<file path="src/rtl/window_buffer_2d_pkg.sv">
// hog_window_pkg: shared types and helpers for the 2D sliding-window generator.
//   state_t     - window generator phase (line buffers filling / windows streaming)
//   cnt_width   - bit width of a counter or address covering 0..n-1 (minimum 1)
//   win_offset  - bit offset of window element (r,c) in the flattened window bus
package hog_window_pkg;

  typedef enum logic {
    S_FILL,
    S_STREAM
  } state_t;

  function automatic int unsigned cnt_width(input int unsigned n);
    return (n <= 1) ? 1 : int'($clog2(n));
  endfunction

  function automatic int unsigned win_offset(input int unsigned r,
                                             input int unsigned c,
                                             input int unsigned kw,
                                             input int unsigned dw);
    return (r * kw + c) * dw;
  endfunction

endpackage

</file>
<file path="src/rtl/window_buffer_2d_line_buffer.sv">
// line_buffer: one image row of pixel storage with a single address port.
// The read is asynchronous, so during a write cycle rd_data still shows the
// word being replaced (read-before-write). Contents are never reset.
//   clk     - clock
//   we      - write enable (pixel handshake)
//   addr    - column address, shared by read and write
//   wr_data - word written at addr on the rising edge when we=1
//   rd_data - word currently stored at addr
module line_buffer
  import hog_window_pkg::*;
#(
  parameter int unsigned DATA_WIDTH = 8,
  parameter int unsigned DEPTH      = 64
) (
  input  logic                          clk,
  input  logic                          we,
  input  logic [cnt_width(DEPTH)-1:0]   addr,
  input  logic [DATA_WIDTH-1:0]         wr_data,
  output logic [DATA_WIDTH-1:0]         rd_data
);

  logic [DATA_WIDTH-1:0] mem [DEPTH];

  always_ff @(posedge clk) begin
    if (we) begin
      mem[addr] <= wr_data;
    end
  end

  assign rd_data = mem[addr];

endmodule

</file>
<file path="src/rtl/window_buffer_2d.sv">
// window_buffer_2d: streaming KERNEL_H x KERNEL_W sliding-window generator.
// Accepts a raster-order pixel stream and emits one window per accepted pixel
// once the window lies fully inside the image (no row straddling).
//   clk, rst   - clock and synchronous active-high reset
//   in_data    - pixel, raster order
//   in_valid   - pixel present
//   in_ready   - pixel accepted when in_valid && in_ready
//   out_data   - window, element (r,c) at [(r*KERNEL_W+c)*DATA_WIDTH +: DATA_WIDTH],
//                r=0 oldest row, c=0 leftmost column (newest pixel in the MSBs)
//   out_valid  - window present
//   out_ready  - downstream accepts window
//   out_last   - window whose newest pixel is the last pixel of the frame
module window_buffer_2d
  import hog_window_pkg::*;
#(
  parameter int unsigned DATA_WIDTH = 8,
  parameter int unsigned KERNEL_W   = 3,
  parameter int unsigned KERNEL_H   = 3,
  parameter int unsigned IMG_W      = 64,
  parameter int unsigned IMG_H      = 64
) (
  input  logic                                     clk,
  input  logic                                     rst,
  input  logic [DATA_WIDTH-1:0]                    in_data,
  input  logic                                     in_valid,
  output logic                                     in_ready,
  output logic [DATA_WIDTH*KERNEL_W*KERNEL_H-1:0]  out_data,
  output logic                                     out_valid,
  input  logic                                     out_ready,
  output logic                                     out_last
);

  localparam int unsigned CW = cnt_width(IMG_W);
  localparam int unsigned RW = cnt_width(IMG_H);
  localparam logic [CW-1:0] COL_MAX = CW'(IMG_W - 1);
  localparam logic [RW-1:0] ROW_MAX = RW'(IMG_H - 1);
  localparam bit MULTI_ROW = (KERNEL_H > 1);
  // Last row that only fills the line buffers.
  localparam logic [RW-1:0] FILL_LAST_ROW = RW'(MULTI_ROW ? KERNEL_H - 2 : 0);
  localparam state_t S_INIT = MULTI_ROW ? S_FILL : S_STREAM;

  state_t          state;
  state_t          state_nxt;
  logic [CW-1:0]   col;
  logic [RW-1:0]   row;
  logic            hs;
  logic            col_ok;
  logic            eligible;
  logic            row_end;
  logic            frame_end;

  logic [DATA_WIDTH-1:0] new_col [KERNEL_H];
  logic [DATA_WIDTH-1:0] win     [KERNEL_H][KERNEL_W];

  // ---------------------------------------------------------------- control
  assign row_end   = (col == COL_MAX);
  assign frame_end = row_end && (row == ROW_MAX);

  if (KERNEL_W > 1) begin : g_col_chk
    assign col_ok = (col >= CW'(KERNEL_W - 1));
  end else begin : g_col_any
    assign col_ok = 1'b1;
  end

  // State register
  always_ff @(posedge clk) begin
    if (rst) begin
      state <= S_INIT;
    end else begin
      state <= state_nxt;
    end
  end

  // Next-state logic
  always_comb begin
    state_nxt = state;
    case (state)
      S_FILL: begin
        if (hs && row_end && (row == FILL_LAST_ROW)) begin
          state_nxt = S_STREAM;
        end
      end
      S_STREAM: begin
        if (hs && frame_end && MULTI_ROW) begin
          state_nxt = S_FILL;
        end
      end
      default: state_nxt = S_INIT;
    endcase
  end

  // Output/handshake decode
  always_comb begin
    in_ready = out_ready || !out_valid;
    hs       = in_valid && in_ready;
    eligible = (state == S_STREAM) && col_ok;
  end

  // Raster counters and the single-stage output register flags
  always_ff @(posedge clk) begin
    if (rst) begin
      col       <= '0;
      row       <= '0;
      out_valid <= 1'b0;
      out_last  <= 1'b0;
    end else begin
      if (in_ready) begin
        out_valid <= hs && eligible;
        out_last  <= hs && eligible && frame_end;
      end
      if (hs) begin
        if (row_end) begin
          col <= '0;
          row <= (row == ROW_MAX) ? '0 : row + 1'b1;
        end else begin
          col <= col + 1'b1;
        end
      end
    end
  end

  // ----------------------------------------------------------- line buffers
  // Buffer k holds the row k+1 above the incoming one: buffer 0 is written
  // with the new pixel, each later buffer with the word its predecessor is
  // about to lose, so the whole column shifts up one row per handshake.
  if (MULTI_ROW) begin : g_lines
    logic [DATA_WIDTH-1:0] lb_rd [KERNEL_H-1];

    for (genvar k = 0; k < KERNEL_H - 1; k++) begin : g_lb
      logic [DATA_WIDTH-1:0] wr;

      if (k == 0) begin : g_head
        assign wr = in_data;
      end else begin : g_tail
        assign wr = lb_rd[k-1];
      end

      line_buffer #(
        .DATA_WIDTH (DATA_WIDTH),
        .DEPTH      (IMG_W)
      ) u_line (
        .clk     (clk),
        .we      (hs),
        .addr    (col),
        .wr_data (wr),
        .rd_data (lb_rd[k])
      );

      assign new_col[KERNEL_H-2-k] = lb_rd[k];
    end
  end

  assign new_col[KERNEL_H-1] = in_data;

  // ------------------------------------------------------ window shift reg
  always_ff @(posedge clk) begin
    if (rst) begin
      for (int unsigned r = 0; r < KERNEL_H; r++) begin
        for (int unsigned c = 0; c < KERNEL_W; c++) begin
          win[r][c] <= '0;
        end
      end
    end else if (hs) begin
      for (int unsigned r = 0; r < KERNEL_H; r++) begin
        for (int unsigned c = 0; c + 1 < KERNEL_W; c++) begin
          win[r][c] <= win[r][c+1];
        end
        win[r][KERNEL_W-1] <= new_col[r];
      end
    end
  end

  // The shift register only moves on a handshake, which cannot happen while
  // a window is stalled, so it doubles as the output data register.
  always_comb begin
    out_data = '0;
    for (int unsigned r = 0; r < KERNEL_H; r++) begin
      for (int unsigned c = 0; c < KERNEL_W; c++) begin
        out_data[win_offset(r, c, KERNEL_W, DATA_WIDTH) +: DATA_WIDTH] = win[r][c];
      end
    end
  end

endmodule

</file>
<file path="config.mk">
export PLATFORM = ihp-sg13g2
export DESIGN_NAME = window_buffer_2d
export DESIGN_NICKNAME = d
export VERILOG_FILES = /design/src/rtl/window_buffer_2d_pkg.sv /design/src/rtl/window_buffer_2d_line_buffer.sv /design/src/rtl/window_buffer_2d.sv
export SDC_FILE = /design/constraint.sdc
export NUM_CORES = 1
export LEC_CHECK = 0
export BUFFER_PORTS_ARGS = -buffer_cell sg13g2_buf_4
export CORE_MARGIN = 20
export CORE_UTILIZATION = 55
export CTS_CLUSTER_DIAMETER = 40
export DETAILED_ROUTE_END_ITERATION = 7
export PLACE_DENSITY = 0.77
export SLEW_MARGIN = 30
export SYNTH_ARGS = -nofsm -noshare
export SYNTH_HDL_FRONTEND = slang
export SYNTH_SLANG_ARGS = --single-unit
</file>
<file path="constraint.sdc">
create_clock -name clk -period 3.5 [get_ports clk]
set_input_delay 0.875 -clock clk [delete_from_list [all_inputs] [get_ports clk]]
set_output_delay 0.875 -clock clk [all_outputs]
set_load 0.005 [all_outputs]
</file>
# After elaboration in Yosys (flattened, before gate mapping)
# Memory sizes are Yosys's and may differ from the RTL's. A register that Yosys moved wholly into a read port is not among the register bits.
# Index checks and enable logic that the tools add are counted.
# op_classes
n_reduce_logical,11
muxes,24
n_lt_le_gt_ge,1
bitwise_logic,10
n_eq_ne,3
n_addsub,2
# op_table
op,n
8-bit 2-to-1 mux,9
6-bit 2-to-1 mux,6
"6-bit by 1-bit adder with 6-bit output, second input constant",2
"6-bit == test, second input constant",2
1-bit OR,9
1-bit logical AND,8
1-bit 2-to-1 mux,8
"6-bit by 1-bit == test with 1-bit output, second input constant",1
"6-bit by 2-bit >= comparator with 1-bit output, second input constant",1
1-bit case mux with 2 select lines,1
2-bit AND reduction,1
1-bit zero test,1
1-bit logical OR,1
1-bit NOT,1
# totals
n_memories,3
word_cells,59
out_inout_bits,75
reg_bits,15
mem_bits_rw,1096
inputBits,12
# mem_list
name,depth,word_bits,rd,rd_clocked_by_memory_dff,write_ports,line,source
g_lines.g_lb[0].u_line.mem,64,8,1,1,1,window_buffer_2d_line_buffer.sv:22,logic [DATA_WIDTH-1:0] mem [DEPTH];
g_lines.g_lb[1].u_line.mem,64,8,1,1,1,window_buffer_2d_line_buffer.sv:22,
win,3,24,3,0,3,window_buffer_2d.sv:53,logic [DATA_WIDTH-1:0] win [KERNEL_H][KERNEL_W];

# Longest topological paths before layout
# Gate-level depths: netlist of run 1.
# logic_depth
ltp_word,7
depth_mapped,13
mapped_depth_nobuf,7

# Hierarchy
# From an unflattened synthesis of run 1, not the netlist that was laid out.
# hier_totals
cells_unflattened,4030
area_unflattened_um2,97376.5
# by_module_without_submodules
mod,seq_area_each_um2,area_per_inst_um2,instances,cells_each
line_buffer,25082.3,44849.0,2,1817
window_buffer_2d,4262.0,7678.5,1,396

# Least setup slack after synthesis of run 1
# OpenSTA, ideal clock, no wires.
# synth_path
path_kind,input-to-output
start,in out_ready
end,out in_ready
required_time_ns,2.625
setup_slack_ns,1.560
arrival_ns,1.065
path_buffers,1
stages,3
path_cell_list,nor2b_1 -> buf_4 -> inv_4
# synth_between
elab_chain_len,1
# synth_rtl
item,line,source
start: declaration,window_buffer_2d.sv:29,"input logic out_ready,"
1-bit logical OR,window_buffer_2d.sv:94,in_ready = out_ready || !out_valid;
end: declaration,window_buffer_2d.sv:26,"output logic in_ready,"
# Every way passes these cells.

==> results.cfg, run 1 <==
[run_status]
status = finished, violations left
failed_checks = max-fanout violations

[pwr]
p_int_mw = 29.7
combinationalPowerShare_pct = 6.1
p_leak_nw = 4560
switchingPower_mw = 6.23
pwr-share-seq_pct = 50.3
power_mw = 35.9
power_density_nw_per_um2 = 309
vdd_drop_max_v = 0.00793
switching_share_pct = 17.3
clkPwrFrac_pct = 43.6

[synthesis]
synth_cell_types = 40
ys.flop_type = dfrbpq_1
synth_area_leaders = dfrbpq_1 56%, mux2_1 12%, mux4_1 9.0%
synth_top_area_share_pct = 56.2
yosys_warnings = 2
postSynthCellCount = 4189
ys_seq_area_share_pct = 56.2
ys_seq_elements = 1117
yosysTopAreaCell = dfrbpq_1
synthesis.area_um2 = 97400
avgSynthCellArea_um2 = 23.2

[timing]
min_period_ns = 3.06
rsz0062_at_grt = false
hold-worst-slack_ns = 0.278
drv_fanout = 1
worstMarginPinSlew_ns = 0.638
setup_violations = 0
fin_ws_ns = 0.445
timing.clock.skew_ns = 0.0129
finalSetupTns_ns = 0
fmax_mhz = 327
max-slew-margin-rel_pct = 74.6
period_share_pct = 87.3
slew_viol_final = 0
finalHoldViolations = 0

[clock_network]
cts_resized = 0
cts_hold_buf = 0
clock-sinks = 1117
cts_inserted_buffers = 240
cts_tree = built
cts_buffer_depth = 4
clk_latency_ns = 0.42
cts_setup_buffers = 0
htreeDepth = 5
ctsRootBufferMaster = buf_16
clkTransAtPathRegs_ns = 0.02

[global_routing]
busiest_layer = Metal2
use_metal4_pct = 0.703
grt_first_pass_wirelength_mm = 297
grt_max_degree = 17
grt_pass1_vias = 36989
grt_overflow = 0
grt_util_metal2_pct = 29.0
gr-usage-all-layers_pct = 12.2
antenna_found_initial = 1
use_metal3_pct = 19.8

[placed_design]
port-buffer-count = 86
place_hpwl_mm = 152
gp_congestion = 0.492
place_worst_setup_slack_ns = 0.622
post-place-cells = 5517

[floorplan]
die_area_um2 = 212000
pin_count = 87
die_h_um = 461
rows = 110
start_util_pct = 55.7
taps = 0
die_x_um = 461
core_area_um2 = 175000

[critical_path]
cp_max_fo = 8
cp_data_arrival_time_ns = 3.33
required_ns = 3.78
end_kind = flip-flop
setup.worst_path.class = flip-flop to flip-flop
cp-start-kind = flip-flop

[cells_and_area]
nFillCells = 7518
regArea_um2 = 54700
syn_to_final_growth_pct = 19.4
drive_gt1_share_pct = 8.91
fin_nets = 5771
multi_input_area_um2 = 34800
final_cell_mix = 1117 x dfrbpq_1, 1117 x tiehi, 732 x nand2_1
instances_no_fill = 5896

[routing]
avgViaCountPerCell = 6.18
drc = 0
finalWirelength_mm = 203
firstDrtPassIters = 5
drtIter0Drc = 2219
postRouteAntennaNets = 0
vias = 36432
wire_per_inst_um = 34.5

[run]
cap_viol_max_count = 0

[worst_hold_path]
worstHoldPathType = flip-flop to flip-flop
hold_start = g_lines.g_lb[1].u_line.mem[29][1]
==> metal layers <==
layer / wire [µm] / vias to the layer above / share of wire (%)
Metal5: 470 / - / 0.23
Metal4: 10100 / 37 / 5.0
Metal3: 91000 / 1089 / 45
Metal1: - / 18062 / -
Metal2: 102000 / 17244 / 50
==> sequential cells by signal (all words and copies together), names as in the netlist, named ones only <==
register and flops:
g_lines.g_lb.u_line.mem 1024, win 72, out_valid 1, row 6
out_last 1, state 1, col 6
==> cells in the mapped netlist, types with 11 or more instances <==
master / number
nor2b_1: 20
mux4_1: 229
nand3_1: 32
buf_4: 175
a21oi_1: 77
a221oi_1: 12
buf_1: 92
and2_1: 12
buf_8: 118
nor3_1: 17
dfrbpq_1: 1117
o21ai_1: 582
nor2_1: 52
nand4_1: 11
mux2_1: 645
nand2b_1: 62
buf_16: 24
buf_2: 72
a22oi_1: 35
nand2_1: 732
==> critical path, cell delays in order, from the launching register on <==
cell      delay (ns)
dfrbpq_1        0.33
buf_1           0.23
buf_1           0.27
buf_1           0.27
o21ai_1         0.14
mux4_1          0.24
a221oi_1        0.43
a22oi_1         0.35
buf_1           0.18
buf_2           0.12
buf_1           0.19
o21ai_1         0.15
==> cell families (layout without fill, tap and decap cells) <==
logic type	after synthesis	in the layout	synth area share (%)
multiplexers	874	874	21.0
XOR/XNOR	11	11	0.164
buffers and inverters	493	1083	8.02
AO/OA/AOI/OAI	711	711	6.78
other	1	1118	0.00745
AND/OR/NAND/NOR	982	982	7.86
flip-flops	1117	1117	56.2
==> layout make-up <==
| class | count | area share (%) |
|---|---|---|
| multi-input combinational | 2578 | 30.0 |
| inverter | 12 | 0.0671 |
| sequential | 1117 | 47.0 |
| antenna | 1 | 0.00468 |
| tie | 1117 | 6.97 |
| timing repair buffer | 693 | 5.14 |
| clock inverter | 108 | 0.661 |
| clock buffer | 270 | 10.2 |
==> power by group through the flow <==
stage	clock network (mW)	registers, mW	logic (mW)
floorplan	0	18.1	1.90
global placement	0	18.2	2.10
detailed placement	0	18.2	2.13
CTS	15.6	18.1	2.15
global route	16.1	18.1	2.36
finish	15.6	18.1	2.20
==> through the flow <==
| stage | util [%] | area, µm² |
|---|---|---|
| after floorplan | - | 105000 |
| after global placement | 59.3 | 104000 |
| after detailed placement | 59.3 | 104000 |
| after CTS | 66.5 | 116000 |
| after global routing | 66.5 | 116000 |
| final | 66.5 | 116000 |
==> final timing paths <==
| path | end | cells after the start | slack (ns) |
|---|---|---|---|
| worst max-delay path | g_lines.g_lb[1].u_line.mem[49][3] | 11 | 0.44 |
| worst min-delay path | g_lines.g_lb[1].u_line.mem[29][1] | 2 | 0.28 |
| worst max register to register | g_lines.g_lb[1].u_line.mem[49][3] | 11 | 0.44 |
| worst min register to register | g_lines.g_lb[1].u_line.mem[29][1] | 2 | 0.28 |
Power figures use the tool's default switching activity.
==> run 2: changes to the inputs <==
--- a/config.mk
+++ b/config.mk
@@ -6,11 +6,13 @@
 export NUM_CORES = 1
 export LEC_CHECK = 0
 export BUFFER_PORTS_ARGS = -buffer_cell sg13g2_buf_4
+export CELL_PAD_IN_SITES_DETAIL_PLACEMENT = 1
+export CELL_PAD_IN_SITES_GLOBAL_PLACEMENT = 1
 export CORE_MARGIN = 20
 export CORE_UTILIZATION = 55
 export CTS_CLUSTER_DIAMETER = 40
 export DETAILED_ROUTE_END_ITERATION = 7
-export PLACE_DENSITY = 0.77
+export PLACE_DENSITY = 0.88
 export SLEW_MARGIN = 30
 export SYNTH_ARGS = -nofsm -noshare
 export SYNTH_HDL_FRONTEND = slang
==> run 2 against run 1 <==
  * The flow still finishes with violations (max-fanout violations)
  * Sequential power hardly changed
  * Via count up 17%
  * First-iteration DRC count increased by 75%
  * Critical path type unchanged
  * Wire length up 38%
  * Critical endpoint is now g_lines.g_lb[1].u_line.mem[36][6]
==> results.cfg, run 2 (synthesis results as in run 1) <==
[placed_design]
port-buffer-count = 86
place_hpwl_mm = 167
post-place-cells = 5530
gp_congestion = 0.499
place_worst_setup_slack_ns = 0.342

[critical_path]
rrSetupSlack_ns = 0.22
cp_data_arrival_time_ns = 3.57
end_kind = flip-flop
cp_max_fo = 8
setup.worst_path.class = flip-flop to flip-flop
cp-start-kind = flip-flop
ff2ff_path_depth = 11
reg2reg_to = g_lines.g_lb[1].u_line.mem[36][6]
required_ns = 3.80

[timing]
finalHoldViolations = 0
slew_viol_final = 0
fin_ws_ns = 0.223
worstMarginPinSlew_ns = 0.886
drv_fanout = 1
timing.clock.skew_ns = 0.0155
min_period_ns = 3.28
fmax_mhz = 305
max-slew-margin-rel_pct = 64.7
period_share_pct = 93.6
setup_violations = 0
finalSetupTns_ns = 0
rsz0062_at_grt = false

[global_routing]
grt_overflow = 0
grt_pass1_vias = 42215
grt_max_degree = 17
grt_first_pass_wirelength_mm = 396
antenna_found_initial = 0
gr-usage-all-layers_pct = 16.7

[clock_network]
clock-sinks = 1117
cts_setup_buffers = 0
clkTransAtPathRegs_ns = 0.03
cts_buffer_depth = 4
ctsRootBufferMaster = buf_16
clk_latency_ns = 0.44
cts_hold_buf = 0
htreeDepth = 5
cts_inserted_buffers = 257
cts_tree = built
cts_resized = 0

[cells_and_area]
n_antenna_cell = 0
largest_register = g_lines.g_lb.u_line.mem
instances_no_fill = 5968
final_util_pct = 67.9
drive_gt1_share_pct = 9.84
fin_nets = 5801
syn_to_final_growth_pct = 21.9
largestRegisters = g_lines.g_lb.u_line.mem (1024), win (72)
final_cell_mix = 1117 x dfrbpq_1, 1117 x tiehi, 732 x nand2_1
nFillCells = 9494
largest_reg_flops = 1024

[floorplan]
die_x_um = 461
start_util_pct = 55.7
pin_count = 87
die_area_um2 = 212000
die_h_um = 461
taps = 0
core_area_um2 = 175000
rows = 110

[routing]
drtIter0Drc = 3881
wire_per_inst_um = 46.9
avgViaCountPerCell = 7.15
drc = 0
vias = 42642
finalWirelength_mm = 280
firstDrtPassIters = 5
postRouteAntennaNets = 0

[pwr]
power_density_nw_per_um2 = 331
vdd_drop_max_v = 0.0111
p_leak_nw = 3750

[run_status]
status = finished, violations left
failed_checks = max-fanout violations

[worst_hold_path]
hold_depth = 2
worstHoldPathType = flip-flop to flip-flop
hold_start = g_lines.g_lb[1].u_line.mem[30][2]
hold_end = g_lines.g_lb[1].u_line.mem[30][2]

[run]
cap_viol_max_count = 0
==> run 2: metrics by stage <==
stage               hold slack (ns)  area, µm²  power [mW]
global route                  0.290     119000        39.9
detailed placement            0.275     104000        20.4
CTS                           0.283     119000        39.1
global placement              0.270     104000        20.3
finish                        0.285     119000        39.3
floorplan                     0.260     105000        20.0
==> run 2: power by group <==
part / internal [mW] / switching, mW / total [mW]
combinational: 0.866 / 1.59 / 2.45
sequential: 17.9 / 0.227 / 18.1
clock: 13.1 / 5.64 / 18.8
total: 31.9 / 7.46 / 39.3
==> run 2: layer usage <==
metal	share of wire, %	routed length [µm]	track usage (%)
Metal5	0.62	1730	0.239
Metal4	9.5	26500	2.62
Metal3	37	104000	22.2
Metal2	53	148000	44.2
==> run 2: final cells by class <==
| class | instances | area, µm² | share of cell area, % |
|---|---|---|---|
| Clock buffer | 331 | 14200 | 12.0 |
| Inverter | 12 | 78.0 | 0.0657 |
| Tie cell | 1117 | 8110 | 6.83 |
| Timing Repair Buffer | 706 | 5980 | 5.04 |
| Sequential cell | 1117 | 54700 | 46.1 |
| Multi-Input combinational cell | 2578 | 34800 | 29.3 |
| Clock inverter | 107 | 807 | 0.680 |
==> run 2: how the worst max path moves through the flow <==
stage / cells past startpoint / endpoint / slack, ns / startpoint
floorplan: 3 / in_ready / 1.56 / out_ready
global placement: 11 / g_lines.g_lb[1].u_line.mem[34][6] / 0.35 / flip-flop
detailed placement: 11 / g_lines.g_lb[1].u_line.mem[39][6] / 0.34 / flip-flop
CTS: 11 / g_lines.g_lb[1].u_line.mem[36][6] / 0.19 / flip-flop
global route: 11 / g_lines.g_lb[1].u_line.mem[36][6] / 0.1 / flip-flop
finish: 11 / g_lines.g_lb[1].u_line.mem[36][6] / 0.22 / flip-flop
==> run 2: worst max-delay path, stage by stage (launching register included) <==
cell and delay (ns):
dfrbpq_1 0.37, buf_2 0.27, buf_2 0.25, buf_1 0.32
mux4_1 0.31, nand2b_1 0.10, o21ai_1 0.06, o21ai_1 0.17
a22oi_1 0.60, buf_4 0.32, buf_1 0.21, o21ai_1 0.15
==> run 3: changes to the inputs <==
--- a/config.mk
+++ b/config.mk
@@ -12,8 +12,9 @@
 export CORE_UTILIZATION = 55
 export CTS_CLUSTER_DIAMETER = 40
 export DETAILED_ROUTE_END_ITERATION = 7
-export PLACE_DENSITY = 0.88
+export PLACE_DENSITY = 0.87
 export SLEW_MARGIN = 30
 export SYNTH_ARGS = -nofsm -noshare
 export SYNTH_HDL_FRONTEND = slang
+export SYNTH_HIERARCHICAL = 1
 export SYNTH_SLANG_ARGS = --single-unit
==> run 3 against run 2 <==
  * The flow still finishes with violations (max-fanout violations)
  * Die area is the same
  * Clock skew about the same
  * Worst hold slack improved by 0.021 ns
  * Largest cell class unchanged
  * Largest power group unchanged
  * Highest routed layer unchanged
==> results.cfg, run 3 <==
[pwr]
power_mw = 39.0
p_leak_nw = 3780
power_density_nw_per_um2 = 327
vdd_drop_max_v = 0.0132

[placed_design]
dpl-instance-area_um2 = 104000
post-place-cells = 5268
place_worst_setup_slack_ns = 0.175
gp_congestion = 0.467
port-buffer-count = 86
place_hpwl_mm = 157

[clock_network]
cts_resized = 0
clock-sinks = 1111
clkTransAtPathRegs_ns = 0.02
cts_tree = built
cts_hold_buf = 0
cts_inserted_buffers = 262
clk_latency_ns = 0.44
cts_setup_buffers = 0
htreeDepth = 5
ctsRootBufferMaster = buf_16
cts_buffer_depth = 4

[routing]
postRouteAntennaNets = 0
firstDrtPassIters = 7
wire_per_inst_um = 45.6
drc = 0
drtIter0Drc = 3442
finalWirelength_mm = 260
wl_metal2_mm = 136
vias = 39988
wl_metal4_mm = 20.4
avgViaCountPerCell = 7.01
route.metal3.wl_mm = 103

[cells_and_area]
largest_register = g_lines.g_lb.u_line/mem
fin_nets = 5544
instances_no_fill = 5707
largestRegisters = g_lines.g_lb.u_line/mem (1024), win (72)
n_antenna_cell = 0
final_common_cell = mux2_1
syn_to_final_growth_pct = 22.5
nFillCells = 9278
stdcell_area_um2 = 119000
final_util_pct = 68.2
final_cell_mix = 1188 x mux2_1, 1111 x dfrbpq_1, 1111 x tiehi
drive_gt1_share_pct = 11.9
largest_reg_flops = 1024

[timing]
hold-worst-slack_ns = 0.305
setup_violations = 0
timing.clock.skew_ns = 0.0158
period_share_pct = 91.3
rsz0062_at_grt = false
finalSetupTns_ns = 0
finalHoldViolations = 0
max-slew-margin-rel_pct = 66.5
drv_fanout = 1
min_period_ns = 3.20
slew_viol_final = 0
fmax_mhz = 313
fin_ws_ns = 0.304
worstMarginPinSlew_ns = 0.839

[synthesis]
ys.flop_type = dfrbpq_1
avgSynthCellArea_um2 = 24.2
yosys_warnings = 6
ys_seq_elements = 1111
postSynthCellCount = 4030
synth_most_common_cell = mux2_1
yosysTopAreaCell = dfrbpq_1
ys_seq_area_share_pct = 55.9
synth_top_area_share_pct = 55.9
synthesis.area_um2 = 97400
synth_cell_types = 41
synth_area_leaders = dfrbpq_1 56%, mux2_1 22%, mux4_1 3.7%
synth_common_cells = 1188 x mux2_1, 1111 x dfrbpq_1, 180 x nor2_1

[worst_hold_path]
worstHoldPathType = flip-flop to flip-flop
hold_depth = 2

[floorplan]
core_area_um2 = 175000
pin_count = 87
start_util_pct = 55.7
rows = 110
taps = 0
die_h_um = 461
die_area_um2 = 212000
die_x_um = 461

[global_routing]
grt_pass1_vias = 41416
grt_max_degree = 17
use_metal4_pct = 2.14
use_metal3_pct = 22.1
antenna_found_initial = 1
grt_first_pass_wirelength_mm = 374
grt_util_metal2_pct = 39.8
grt_overflow = 0
busiest_layer = Metal2
gr-usage-all-layers_pct = 15.6

[critical_path]
cp-start-kind = flip-flop
critical_path_depth = 15
cp_max_fo = 8
path_cells = buf_2, buf_2, inv_1, buf_1, buf_1, a221oi_1, a21oi_1, o21ai_1, and3_1, nand4_1, buf_4, buf_1, buf_1, buf_1, mux2_1
setup.worst_path.class = flip-flop to flip-flop
end_kind = flip-flop
required_ns = 3.80
cp_slowest_cell = dfrbpq_1
cp_data_arrival_time_ns = 3.50
max_stage_delay_ns = 0.31
timing.critical_path.mode_cell = buf_1
path_buf_inv = 9
crit_family = buffers and inverters
ff2ff_path_depth = 15

[run_status]
status = finished, violations left
failed_checks = max-fanout violations

[run]
cap_viol_max_count = 0
-- run 3: changes by cell type in the layout (fill, tap and decap cells not counted), moves of 62 or more --
cell      before   now
mux4_1       229    94
nor2_1        52   180
a22oi_1       35   158
nand2_2        3    65
a221oi_1      12    78
buf_1        542   458
mux2_1       645  1188
o21ai_1      582   133
nand2_1      732   142
-- run 3: tightest hold or removal path, stage by stage (launching register included) --
cell and delay [ns]:
dfrbpq_1 0.18, nand2_1 0.04, a21oi_1 0.05
-- run 3: cells by family after synthesis --
family,Yosys count,share of synthesized area [%]
other,3,0.0224
AND/OR/NAND/NOR,615,5.46
XOR/XNOR,8,0.119
multiplexers,1282,25.8
AO/OA/AOI/OAI,533,6.08
buffers and inverters,478,6.61
flip-flops,1111,55.9
-- run 3: power by group --
| group | total (mW) | internal, mW | switching, mW |
|---|---|---|---|
| Combinational | 2.36 | 0.811 | 1.55 |
| Sequential | 17.9 | 17.7 | 0.204 |
| Clock | 18.7 | 13.2 | 5.52 |
-- run 3: final timing paths --
kind	slack, ns	start	endpoint
worst min-delay path	0.31	win[0][71]	win[0][71]
worst min register to register	0.31	win[0][71]	win[0][71]
worst max register to register	0.30	col[1]	g_lines.g_lb[1].u_line/mem[47][2]
worst max-delay path	0.30	col[1]	g_lines.g_lb[1].u_line/mem[47][2]
-- run 3: per-layer routing --
layer	vias up	share of wire [%]
Metal2	20281	52
Metal5	-	0.32
Metal4	62	7.8
Metal3	2086	40
Metal1	17559	-
-- run 3: final cells by class --
cell class | instances | area (µm²) | share of cell area, %
Tie cell | 1111 | 8060 | 6.76
Clock inverter | 101 | 775 | 0.650
Multi-Input combinational cell | 2438 | 36500 | 30.6
Clock buffer | 338 | 14300 | 12.0
Timing Repair Buffer | 590 | 5060 | 4.24
Inverter | 18 | 112 | 0.0943
Sequential cell | 1111 | 54400 | 45.6
